File: src/rtl/output_cw_stage.sv
// Clockwise output stage of a ring router node: merges ring pass-through and PE
// injection traffic into an even/odd output buffer pair that drives the cw link.
module output_cw_stage #(
    parameter int DATA_W  = 64,
    parameter int HOP_LSB = 48,
    parameter int HOP_W   = 8
) (
    input  logic              clk,
    input  logic              reset,
    input  logic              polarity,
    input  logic              ring_req,
    input  logic [DATA_W-1:0] ring_d,
    output logic              ring_gnt,
    input  logic              pe_req,
    input  logic [DATA_W-1:0] pe_d,
    output logic              pe_gnt,
    input  logic              cwro,
    output logic              cwso,
    output logic [DATA_W-1:0] cwdo
);

    logic [DATA_W-1:0] buf_even_q, buf_even_d;
    logic [DATA_W-1:0] buf_odd_q, buf_odd_d;
    logic              full_even_q, full_even_d;
    logic              full_odd_q, full_odd_d;
    logic              rr_q, rr_d;

    logic              full_fill;
    logic              full_drain;
    logic              can_acc;
    logic              grant;
    logic [DATA_W-1:0] win_d;
    logic [DATA_W-1:0] shifted_d;

    // Each accepted packet moves one hop closer: hop field shifts right by one.
    function automatic logic [DATA_W-1:0] shift_hop(input logic [DATA_W-1:0] d);
        logic [DATA_W-1:0] r;
        r = d;
        r[HOP_LSB +: HOP_W] = d[HOP_LSB +: HOP_W] >> 1;
        return r;
    endfunction

    // Polarity 0 fills even / drains odd; polarity 1 is the mirror image.
    always_comb begin
        full_fill  = polarity ? full_odd_q : full_even_q;
        full_drain = polarity ? full_even_q : full_odd_q;
        cwdo       = polarity ? buf_even_q : buf_odd_q;
        cwso       = full_drain & cwro;
        can_acc    = !full_fill;
        ring_gnt   = can_acc & ring_req & (!pe_req | !rr_q);
        pe_gnt     = can_acc & pe_req & (!ring_req | rr_q);
        grant      = ring_gnt | pe_gnt;
        win_d      = ring_gnt ? ring_d : pe_d;
        shifted_d  = shift_hop(win_d);
    end

    always_comb begin
        buf_even_d  = buf_even_q;
        buf_odd_d   = buf_odd_q;
        full_even_d = full_even_q;
        full_odd_d  = full_odd_q;
        rr_d        = rr_q;

        if (cwso) begin
            if (polarity) full_even_d = 1'b0;
            else          full_odd_d  = 1'b0;
        end

        if (grant) begin
            if (polarity) begin
                buf_odd_d  = shifted_d;
                full_odd_d = 1'b1;
            end else begin
                buf_even_d  = shifted_d;
                full_even_d = 1'b1;
            end
            rr_d = ring_gnt;
        end
    end

    always_ff @(posedge clk) begin
        if (!reset) begin
            buf_even_q  <= '0;
            buf_odd_q   <= '0;
            full_even_q <= 1'b0;
            full_odd_q  <= 1'b0;
            rr_q        <= 1'b0;
        end else begin
            buf_even_q  <= buf_even_d;
            buf_odd_q   <= buf_odd_d;
            full_even_q <= full_even_d;
            full_odd_q  <= full_odd_d;
            rr_q        <= rr_d;
        end
    end

endmodule

File: config.mk
export PLATFORM = ihp-sg13g2
export DESIGN_NAME = output_cw_stage
export DESIGN_NICKNAME = d
export VERILOG_FILES = /design/src/rtl/output_cw_stage.sv
export SDC_FILE = /design/constraint.sdc
export NUM_CORES = 1
export LEC_CHECK = 0
export ABC_AREA = 1
export BUFFER_PORTS_ARGS = -buffer_cell sg13g2_buf_4
export CAP_MARGIN = 20
export CORE_ASPECT_RATIO = 2
export CORE_MARGIN = 20
export CORE_UTILIZATION = 56
export CTS_CLUSTER_SIZE = 5
export DETAILED_ROUTE_END_ITERATION = 7
export GPL_TIMING_DRIVEN = 0
export PLACE_DENSITY = 0.82
export RECOVER_POWER = 100
export SYNTH_ARGS = -nofsm -noshare
export SYNTH_HDL_FRONTEND = slang
export SYNTH_SLANG_ARGS = --single-unit
File: constraint.sdc
create_clock -name clk -period 1.2 [get_ports clk]
set_input_delay 0.06 -clock clk [delete_from_list [all_inputs] [get_ports clk]]
set_output_delay 0.06 -clock clk [all_outputs]
set_load 0.05 [all_outputs]
==> results of run 1 <==
[synthesized netlist by cell type (all sizes together)]
cell type	n	share of area [%]
nand3	2	0.12
o21ai	65	3.9
tielo	1	0.048
buf	72	7.4
nand2	521	26
tiehi	1	0.048
dfrbpq	129	42
inv	134	4.9
nand2b	126	7.5
a21oi	4	0.24
nor2b	128	7.7
nor2	3	0.21
[repair_timing]
action | 4_1_cts | 5_1_grt
hold buffers | 14 | 0
endpoints found under the hold margin | 13 | 0
pin swaps | 2 | 7
setup endpoints to repair | 160 | 154
gates resized for setup | 86 | 100
setup buffers | 1 | 5
[placed cells by master, fill, tap and decap left out, types with 65 or more instances in the layout]
master    netlist  final
inv_1         133    132
nand2b_1      126    126
nor2b_1       126    111
dfrbpq_1      129    126
tiehi           1    129
nand2_2        66     95
buf_4          12    213
o21ai_1        65     65
nand2_1       455    426
buf_8          31     91
[metal layers]
layer   routed length [microns]  up-vias  track usage (%)  share of wire, %
Metal5                        8        -                0             0.020
Metal2                    22700     3884             34.7                56
Metal3                    15500      340             17.2                38
Metal4                     2360        2            0.385               5.8
Metal1                        -     4390                -                 -
[cells by family after synthesis]
group,Yosys count,synth area share [%]
other,2,0.0955
buffers and inverters,206,12.2
flip-flops,129,41.6
AND/OR/NAND/NOR,780,42.0
AO/OA/AOI/OAI,69,4.12
[metrics by stage]
| stage | hold WS (ns) | util [%] | TNS (ns) | area [sq um] | power (mW) |
|---|---|---|---|---|---|
| finish | 0.0189 | 84.4 | -0.00994 | 22200 | 15.2 |
| floorplan | 0.250 | - | 0 | 16100 | 8.21 |
| CTS | 0.000152 | 81.9 | 0 | 21600 | 14.9 |
| global route | 0.00268 | 84.4 | -0.784 | 22200 | 15.7 |
| global placement | 0.310 | 72.0 | 0 | 19000 | 9.00 |
| detailed placement | 0.323 | 73.9 | -42.87 | 19500 | 9.15 |
[critical path, delay by kind of cell (launching register included)]
family / cells / cell delay [ns]
DFF: 1 / 0.20
and+or+nand+nor: 8 / 0.54
buffers and inverters: 4 / 0.35
[worst paths after layout]
path	to	slack (ns)	depth (start not counted)
worst max-delay path	buf_even_q[25]	-0.01	12
worst min-delay path	buf_odd_q[44]	0.02	6
worst max register to register	buf_even_q[25]	-0.01	12
worst min register to register	rr_q	0.33	2
[state kept, by name, summed over array words and instances (netlist names)]
signal,cells
buf_even_q,63
buf_odd_q,63
full_even_q,1
full_odd_q,1
rr_q,1
[layout make-up]
cell class              instances  area (sq um)  area share [%]
multi-input cells             849          7170            32.3
flip-flops and latches        129          6330            28.5
repair buffers                285          4350            19.6
clock buffers                  49          1500            6.77
plain buffers                  72          1180            5.31
tie cells                     130           943            4.24
inverters                     134           746            3.36
clock inverters                 1          5.44          0.0245
[power breakdown]
part	switching [mW]	internal, mW
logic	1.58	1.55
registers	0.0944	6.31
clock network	1.68	3.95
total	3.35	11.8
==> flow_summary.json, run 1 <==
{
  "outcome": "finished with violations",
  "violations": "fanout limit, setup timing",
  "hold_viol": 0,
  "drt-wirelength-per-cell_microns": 24.6,
  "final_max_slew_viol_count": 0,
  "portBuffers": 195,
  "rows": 60,
  "max-cap-violations": 0,
  "reg2reg_from": "full_odd_q",
  "criticalPathCategory": "reg2reg",
  "antenna_found_initial": 0,
  "yosysSeqAreaShare_pct": 41.6,
  "nNetsFinal": 1784,
  "slew_headroom_pct": 90.1,
  "slowest_delay_ns": 0.20,
  "tightest_slew_ns": 0.248,
  "dpl_worst_slack_ns": -0.410,
  "clk_path_buf_depth": 3,
  "core-area_sq_um": 26300,
  "clk_pin_slew_ns": 0.02,
  "finalCritPeriodShare_pct": 101,
  "cp.arrival_ns": 1.46,
  "max_freq_ghz": 0.826,
  "n_antenna_cell": 0,
  "area_delta_synth_final_pct": 46.2,
  "irDropWorstVdd_v": 0.0160,
  "path_max_fanout": 8,
  "numCtsBuffers": 49,
  "synth_area_sq_um": 15200,
  "synth_cell_type_count": 18,
  "die_x_microns": 157,
  "gp_congestion": 0.557,
  "powerDensity_nw_per_um2": 683,
  "htree_levels": 5,
  "ys_ff_latch": 129,
  "start_util_pct": 57.7,
  "dp_cells": 1579,
  "grt_max_degree": 17,
  "period_minus_slack_ns": 1.21,
  "ant_nets": 0,
  "crit_chain": "nand2_2 -> nand2_2 -> nor2_2 -> nor2_2 -> nor2b_2 -> buf_8 -> buf_16 -> buf_8 -> buf_4 -> nand2_1 -> nand2_1 -> nor2b_1",
  "firstDrtPassIters": 5,
  "via_count": 8616,
  "setup_violations": 1,
  "drc": 0,
  "synth.avg_cell_area_sq_um": 12.8,
  "clk_latency_ns": 0.37,
  "overflow": 0,
  "crit_start": "full_odd_q",
  "root_buffer": "buf_8",
  "routed_via_density": 5.22,
  "fillers": 1045,
  "drtIter0Drc": 515,
  "grt_pass1_vias": 8329,
  "setup_ws_ns": -0.00994,
  "leakage_nw": 477,
  "io-pin-count": 201,
  "startpoint_type": "flop",
  "min_from": "pe_d[44]",
  "dp_hpwl_mm": 30.1,
  "yosys_warnings": 1,
  "nWellTaps": 0,
  "drt-total-wl_mm": 40.5,
  "die_h_microns": 273,
  "hp-class": "in2reg",
  "postSynthCellCount": 1186,
  "drv_fanout": 1,
  "grt_pass1_wl_mm": 59.3,
  "worstPathRequired_ns": 1.45,
  "grt_util_all_layers_pct": 12.6,
  "die_area_sq_um": 42700,
  "final_cell_count_no_fill": 1649,
  "rsz0062_at_grt": "yes",
  "skew_ns": 0.00727,
  "cp-end-kind": "flop",
  "critPathSlowestCell": "dfrbpq_2",
  "cts_tree": "built",
  "cts_sinks": 129,
  "drive_gt1_share_pct": 27.8
}
(Power assumes the default switching activity.)
==> run 2: changes to the inputs <==
CORE_UTILIZATION = 61   (was 56)
PLACE_DENSITY = 0.89   (was 0.82)
clock period = 1.4 ns   (was 1.2 ns; I/O delays follow)
==> flow_summary.json, run 2 (synthesized netlist as in run 1, its figures left out) <==
{
  "clk_latency_ns": 0.37,
  "start_util_pct": 62.3,
  "hold_viol": 0,
  "drt-wirelength-per-cell_microns": 25.0,
  "cp_top_family": "buffers and inverters",
  "ant_nets": 0,
  "slew_headroom_pct": 89.8,
  "crit_path_frequent_cell": "nand2_2",
  "finalSetupTns_ns": 0,
  "core-area_sq_um": 24400,
  "violations": "fanout limit",
  "reg2reg_from": "full_even_q",
  "gp_congestion": 0.585,
  "clockPowerShare_pct": 38.0,
  "top_regs": "buf_even_q: 63 flops, buf_odd_q: 63 flops",
  "dp_cells": 1579,
  "hold-worst-slack_ns": 0.0232,
  "n_antenna_cell": 0,
  "worstPathRequired_ns": 1.65,
  "reg2regPathDepth": 12,
  "dpl_cell_area_sq_um": 19500,
  "endpoint": "buf_even_q[33]",
  "grt_pass1_wl_mm": 61.1,
  "drc": 0,
  "fillers": 955,
  "p_comb_share_pct": 18.6,
  "crit_start": "full_even_q",
  "clk_path_buf_depth": 3,
  "setup_ws_ns": 0.0372,
  "tightest_slew_ns": 0.256,
  "cp_num_buf_inv": 5,
  "root_buffer": "buf_8",
  "overflow": 0,
  "dpl_worst_slack_ns": -0.256,
  "clk_pin_slew_ns": 0.03,
  "finalCritPeriodShare_pct": 97.3,
  "max_freq_ghz": 0.734,
  "outcome": "finished with violations",
  "period_minus_slack_ns": 1.36,
  "pwr-share-seq_pct": 43.4,
  "finalPower_mw": 12.7,
  "drv_fanout": 1,
  "startpoint_type": "flop",
  "slowest_delay_ns": 0.22,
  "stdcell_area_sq_um": 20900,
  "die_x_microns": 152,
  "htree_levels": 5,
  "cp-end-kind": "flop",
  "drtIter0Drc": 742,
  "final_common_cell": "nand2_1",
  "rrSetupSlack_ns": 0.04,
  "final_cell_count_no_fill": 1636,
  "nWellTaps": 0,
  "portBuffers": 195,
  "path_max_fanout": 8,
  "grt_util_all_layers_pct": 13.8,
  "powerDensity_nw_per_um2": 608,
  "antenna_found_initial": 0,
  "switching_share_pct": 22.3,
  "final_max_slew_viol_count": 0,
  "crit_chain": "inv_1 -> nand2_1 -> nand2_2 -> nand2_1 -> nand2_2 -> nand2_2 -> buf_8 -> buf_4 -> buf_4 -> buf_2 -> nand2b_1 -> nor2b_1",
  "irDropWorstVdd_v": 0.00889,
  "max-cap-violations": 0,
  "grt_pass1_vias": 8284,
  "multi_input_area_sq_um": 7010,
  "leakage_nw": 412,
  "io-pin-count": 201,
  "hp-class": "in2reg",
  "via_count": 8734,
  "cp.arrival_ns": 1.62,
  "area_delta_synth_final_pct": 37.2,
  "dp_hpwl_mm": 30.3,
  "drive_gt1_share_pct": 21.0,
  "cp_num_cells": 12,
  "postCtsSetupBuffers": 0,
  "rows": 58,
  "drt-total-wl_mm": 41.0,
  "final_cell_mix": "nand2_1 (456), buf_4 (160), inv_1 (134)",
  "skew_ns": 0.00869,
  "cts_sinks": 129,
  "grt_max_degree": 17,
  "die_area_sq_um": 39900,
  "register_area_sq_um": 6320,
  "switchingPower_mw": 2.83,
  "setup_violations": 0,
  "routed_via_density": 5.34,
  "reg2reg_to": "buf_even_q[33]",
  "critPathSlowestCell": "dfrbpq_1",
  "p_int_mw": 9.84,
  "die_h_microns": 263,
  "cts_tree": "built",
  "firstDrtPassIters": 4,
  "criticalPathCategory": "reg2reg",
  "numCtsBuffers": 49,
  "utilization_pct": 85.4,
  "nNetsFinal": 1771
}
==> run 2: cell types whose count changed in the layout (fill, tap and decap cells not counted), sizes merged <==
| cell | change |
|---|---|
| dlygate4sd3 | -7 |
| buf | -6 |
==> run 2: cell type report <==
class | count | share of cell area, %
timing repair buffer | 272 | 15.4
clock buffer | 49 | 7.21
multi-input combinational | 849 | 33.6
buffer | 72 | 5.36
clock inverter | 1 | 0.0261
tie | 130 | 4.52
inverter | 134 | 3.56
sequential | 129 | 30.3
==> run 2: worst min-delay path, stage by stage <==
cell and delay (ns):
buf_2 0.08, buf_1 0.12, nand2_1 0.06, nor2b_1 0.03
==> run 2: worst min-delay path by stage <==
stage / start / end / slack [ns] / cells past startpoint
2_1_floorplan: cwro / full_odd_q / 0.26 / 3
3_5_place_dp: rr_q / rr_q / 0.33 / 2
6_report: reset / buf_odd_q[27] / 0.02 / 4
4_1_cts: pe_d[23] / buf_odd_q[23] / 0.0006 / 6
5_1_grt: pe_d[46] / buf_even_q[46] / 0.003 / 6
3_3_place_gp: rr_q / rr_q / 0.31 / 2
==> run 2: routing by layer <==
metal | vias up | track usage, % | wire, microns
Metal5 | - | 0 | 53
Metal4 | 8 | 1.78 | 3740
Metal3 | 484 | 17.9 | 15300
Metal2 | 3879 | 38.7 | 21900
Metal1 | 4363 | - | -
==> run 2: power by group through the flow <==
stage | registers, mW | clock network (mW) | logic, mW
6_report | 5.49 | 4.81 | 2.36
5_1_grt | 5.51 | 4.97 | 2.54
4_1_cts | 5.49 | 4.80 | 2.40
3_5_place_dp | 5.52 | 0 | 2.33
3_3_place_gp | 5.51 | 0 | 2.19
2_1_floorplan | 5.50 | 0 | 1.54
==> run 2: repair_timing <==
item / CTS / global route
gates cloned: 0 / 0
resized for setup: 20 / 40
hold buffers: 7 / 0
hold endpoints to repair: 7 / 0
setup endpoints to repair: 119 / 118
==> run 3: changes to the inputs <==
ABC_AREA = default   (was 1)
CORE_UTILIZATION = 58   (was 61)
GPL_TIMING_DRIVEN = 1   (was 0)
PLACE_DENSITY = 0.88   (was 0.89)
REMOVE_ABC_BUFFERS = 1   (was default)
==> flow_summary.json, run 3 <==
{
  "outcome": "finished with violations",
  "violations": "fanout limit",
  "grt_pass1_vias": 7722,
  "cts_sinks": 129,
  "postSynthCellCount": 738,
  "routedLengthmetal2_mm": 21.4,
  "die_area_sq_um": 35200,
  "io-pin-count": 201,
  "synth_cell_type_count": 20,
  "powerDensity_nw_per_um2": 659,
  "synth_area_sq_um": 12300,
  "gp_congestion": 0.573,
  "max-cap-violations": 0,
  "fillers": 517,
  "wl_metal3_mm": 14.8,
  "cp-end-kind": "primary output",
  "maxUsedRoutingLayer": "Metal5",
  "criticalPathCategory": "reg2out",
  "numCtsBuffers": 49,
  "clk_path_buf_depth": 3,
  "startpoint_type": "flop",
  "tightest_slew_ns": 0.306,
  "dp_hpwl_mm": 24.3,
  "hold_viol": 0,
  "die_x_microns": 143,
  "leakage_nw": 328,
  "rrSetupSlack_ns": 0.07,
  "overflow": 0,
  "reg2regPathDepth": 7,
  "ant_nets": 0,
  "dp_cells": 1112,
  "rows": 53,
  "final_common_cell": "buf_4",
  "synth_top_area_share_pct": 51.3,
  "synthTopCellsByCount": "dfrbpq_1 (129), a21oi_1 (128), o21ai_1 (126)",
  "drv_fanout": 1,
  "antenna_found_initial": 0,
  "wl_metal4_mm": 5.84,
  "top_regs": "buf_even_q: 63 flops, buf_odd_q: 63 flops",
  "hold_depth": 3,
  "drt-total-wl_mm": 42.1,
  "yosysSeqAreaShare_pct": 51.3,
  "skew_ns": 0.00898,
  "slew_headroom_pct": 87.8,
  "finalSetupTns_ns": 0,
  "yosysTopAreaCell": "dfrbpq_1",
  "clk_pin_slew_ns": 0.03,
  "cp.arrival_ns": 1.27,
  "nWellTaps": 0,
  "portBuffers": 197,
  "synth.avg_cell_area_sq_um": 16.7,
  "final_max_slew_viol_count": 0,
  "drive_gt1_share_pct": 21.4,
  "final_cell_mix": "buf_4 (183), tiehi (129), a21oi_1 (128)",
  "finalPower_mw": 12.3,
  "finalCritPeriodShare_pct": 95.7,
  "die_h_microns": 246,
  "grt_util_all_layers_pct": 16.1,
  "core-area_sq_um": 20600,
  "period_minus_slack_ns": 1.34,
  "nNetsFinal": 1352,
  "final_cell_count_no_fill": 1217,
  "clk_latency_ns": 0.37,
  "path_max_fanout": 7,
  "ys.flop_type": "dfrbpq_1",
  "grt_max_degree": 17,
  "drtIter0Drc": 942,
  "yosys_warnings": 1,
  "ys_ff_latch": 129,
  "cts_tree": "built",
  "reg2reg_to": "buf_odd_q[30]",
  "drc": 0,
  "root_buffer": "buf_8",
  "area_delta_synth_final_pct": 51.6,
  "start_util_pct": 59.9,
  "via_count": 8282,
  "min_to": "buf_even_q[63]",
  "firstDrtPassIters": 5,
  "n_antenna_cell": 0,
  "htree_levels": 5,
  "worstPathRequired_ns": 1.33,
  "ys_top_cells_by_area": "dfrbpq_1 (51%), mux2_1 (9.6%), a21oi_1 (9.4%)",
  "post-synth-top-count-cell": "dfrbpq_1",
  "reg2reg_from": "rr_q",
  "min_from": "pe_d[63]",
  "max_freq_ghz": 0.746,
  "setup_violations": 0,
  "routed_via_density": 6.81,
  "hp-class": "in2reg",
  "grt_pass1_wl_mm": 61.1,
  "irDropWorstVdd_v": 0.0102,
  "drt-wirelength-per-cell_microns": 34.6
}
==> run 3: changes by cell type in the layout (fill, tap and decap cells not counted), sizes merged, moves of 2 or more <==
cell | before | now
nand2 | 521 | 2
nand2b | 126 | 0
nor2b | 128 | 3
a21oi | 4 | 128
inv | 135 | 69
mux2 | 0 | 65
nor3 | 0 | 65
a22oi | 0 | 64
o21ai | 65 | 126
dlygate4sd3 | 7 | 51
buf | 386 | 378
and2 | 0 | 2
nand3 | 2 | 0
==> run 3: cell families after synthesis <==
| family | count (synthesis) | synth area share (%) |
|---|---|---|
| flops | 129 | 51.3 |
| simple gates | 77 | 5.62 |
| mux | 65 | 9.57 |
| compound gates | 318 | 24.3 |
| buf+inv | 147 | 9.07 |
| other cells | 2 | 0.118 |
==> run 3: critical path, stage by stage (launching register included) <==
cell	delay (ns)
dfrbpq_2	0.20
mux2_2	0.16
or3_2	0.18
buf_4	0.12
buf_4	0.10
inv_1	0.06
buf_8	0.10
==> run 3: worst max path at each step <==
stage,start,endpoint,slack [ns],cells after the start
after CTS,full_even_q,ring_gnt,0.01,6
after global routing,rr_q,buf_odd_q[30],-0.01,7
after global placement,polarity,buf_even_q[21],0.13,7
final,full_even_q,ring_gnt,0.06,6
after floorplan,full_odd_q,buf_odd_q[0],-3.16,2
after detailed placement,polarity,buf_even_q[30],0.08,7
==> run 3: per-stage QoR <==
stage	setup WS [ns]	util [%]	hold WS, ns	instance area (sq um)
floorplan	-3.16	-	0.157	12500
global placement	0.127	79.9	0.318	16400
detailed placement	0.0771	79.9	0.319	16400
CTS	0.0129	91.3	0.000458	18800
global route	-0.0122	90.8	0.00924	18700
finish	0.0604	90.8	0.0271	18700
==> run 3: final cells by class <==
type                            count  area (sq um)  share of cell area (%)
Sequential cell                   129          6320                    33.8
Clock inverter                      1          5.44                  0.0291
Tie cell                          130           943                    5.05
Clock buffer                       49          1500                    8.05
Multi-Input combinational cell    460          4880                    26.1
Timing Repair Buffer              380          4660                    24.9
Inverter                           68           372                    1.99
==> run 3: where the power goes <==
part / internal [mW] / switching, mW
Clock: 3.38 / 1.46
Sequential: 5.39 / 0.142
Combinational: 0.780 / 1.15
==> run 3: routing by layer <==
layer / vias up / global-route usage [%]
Metal1: 3574 / -
Metal2: 3926 / 45.1
Metal3: 773 / 19.2
Metal4: 9 / 2.96
Metal5: - / 0
==> run 3: timing repair <==
item	CTS	global route
hold endpoints to repair	93	2
pin swaps	1	3
setup buffers	1	3
endpoints found under the setup margin	1	30
hold buffers	50	1
gates resized for setup	2	7
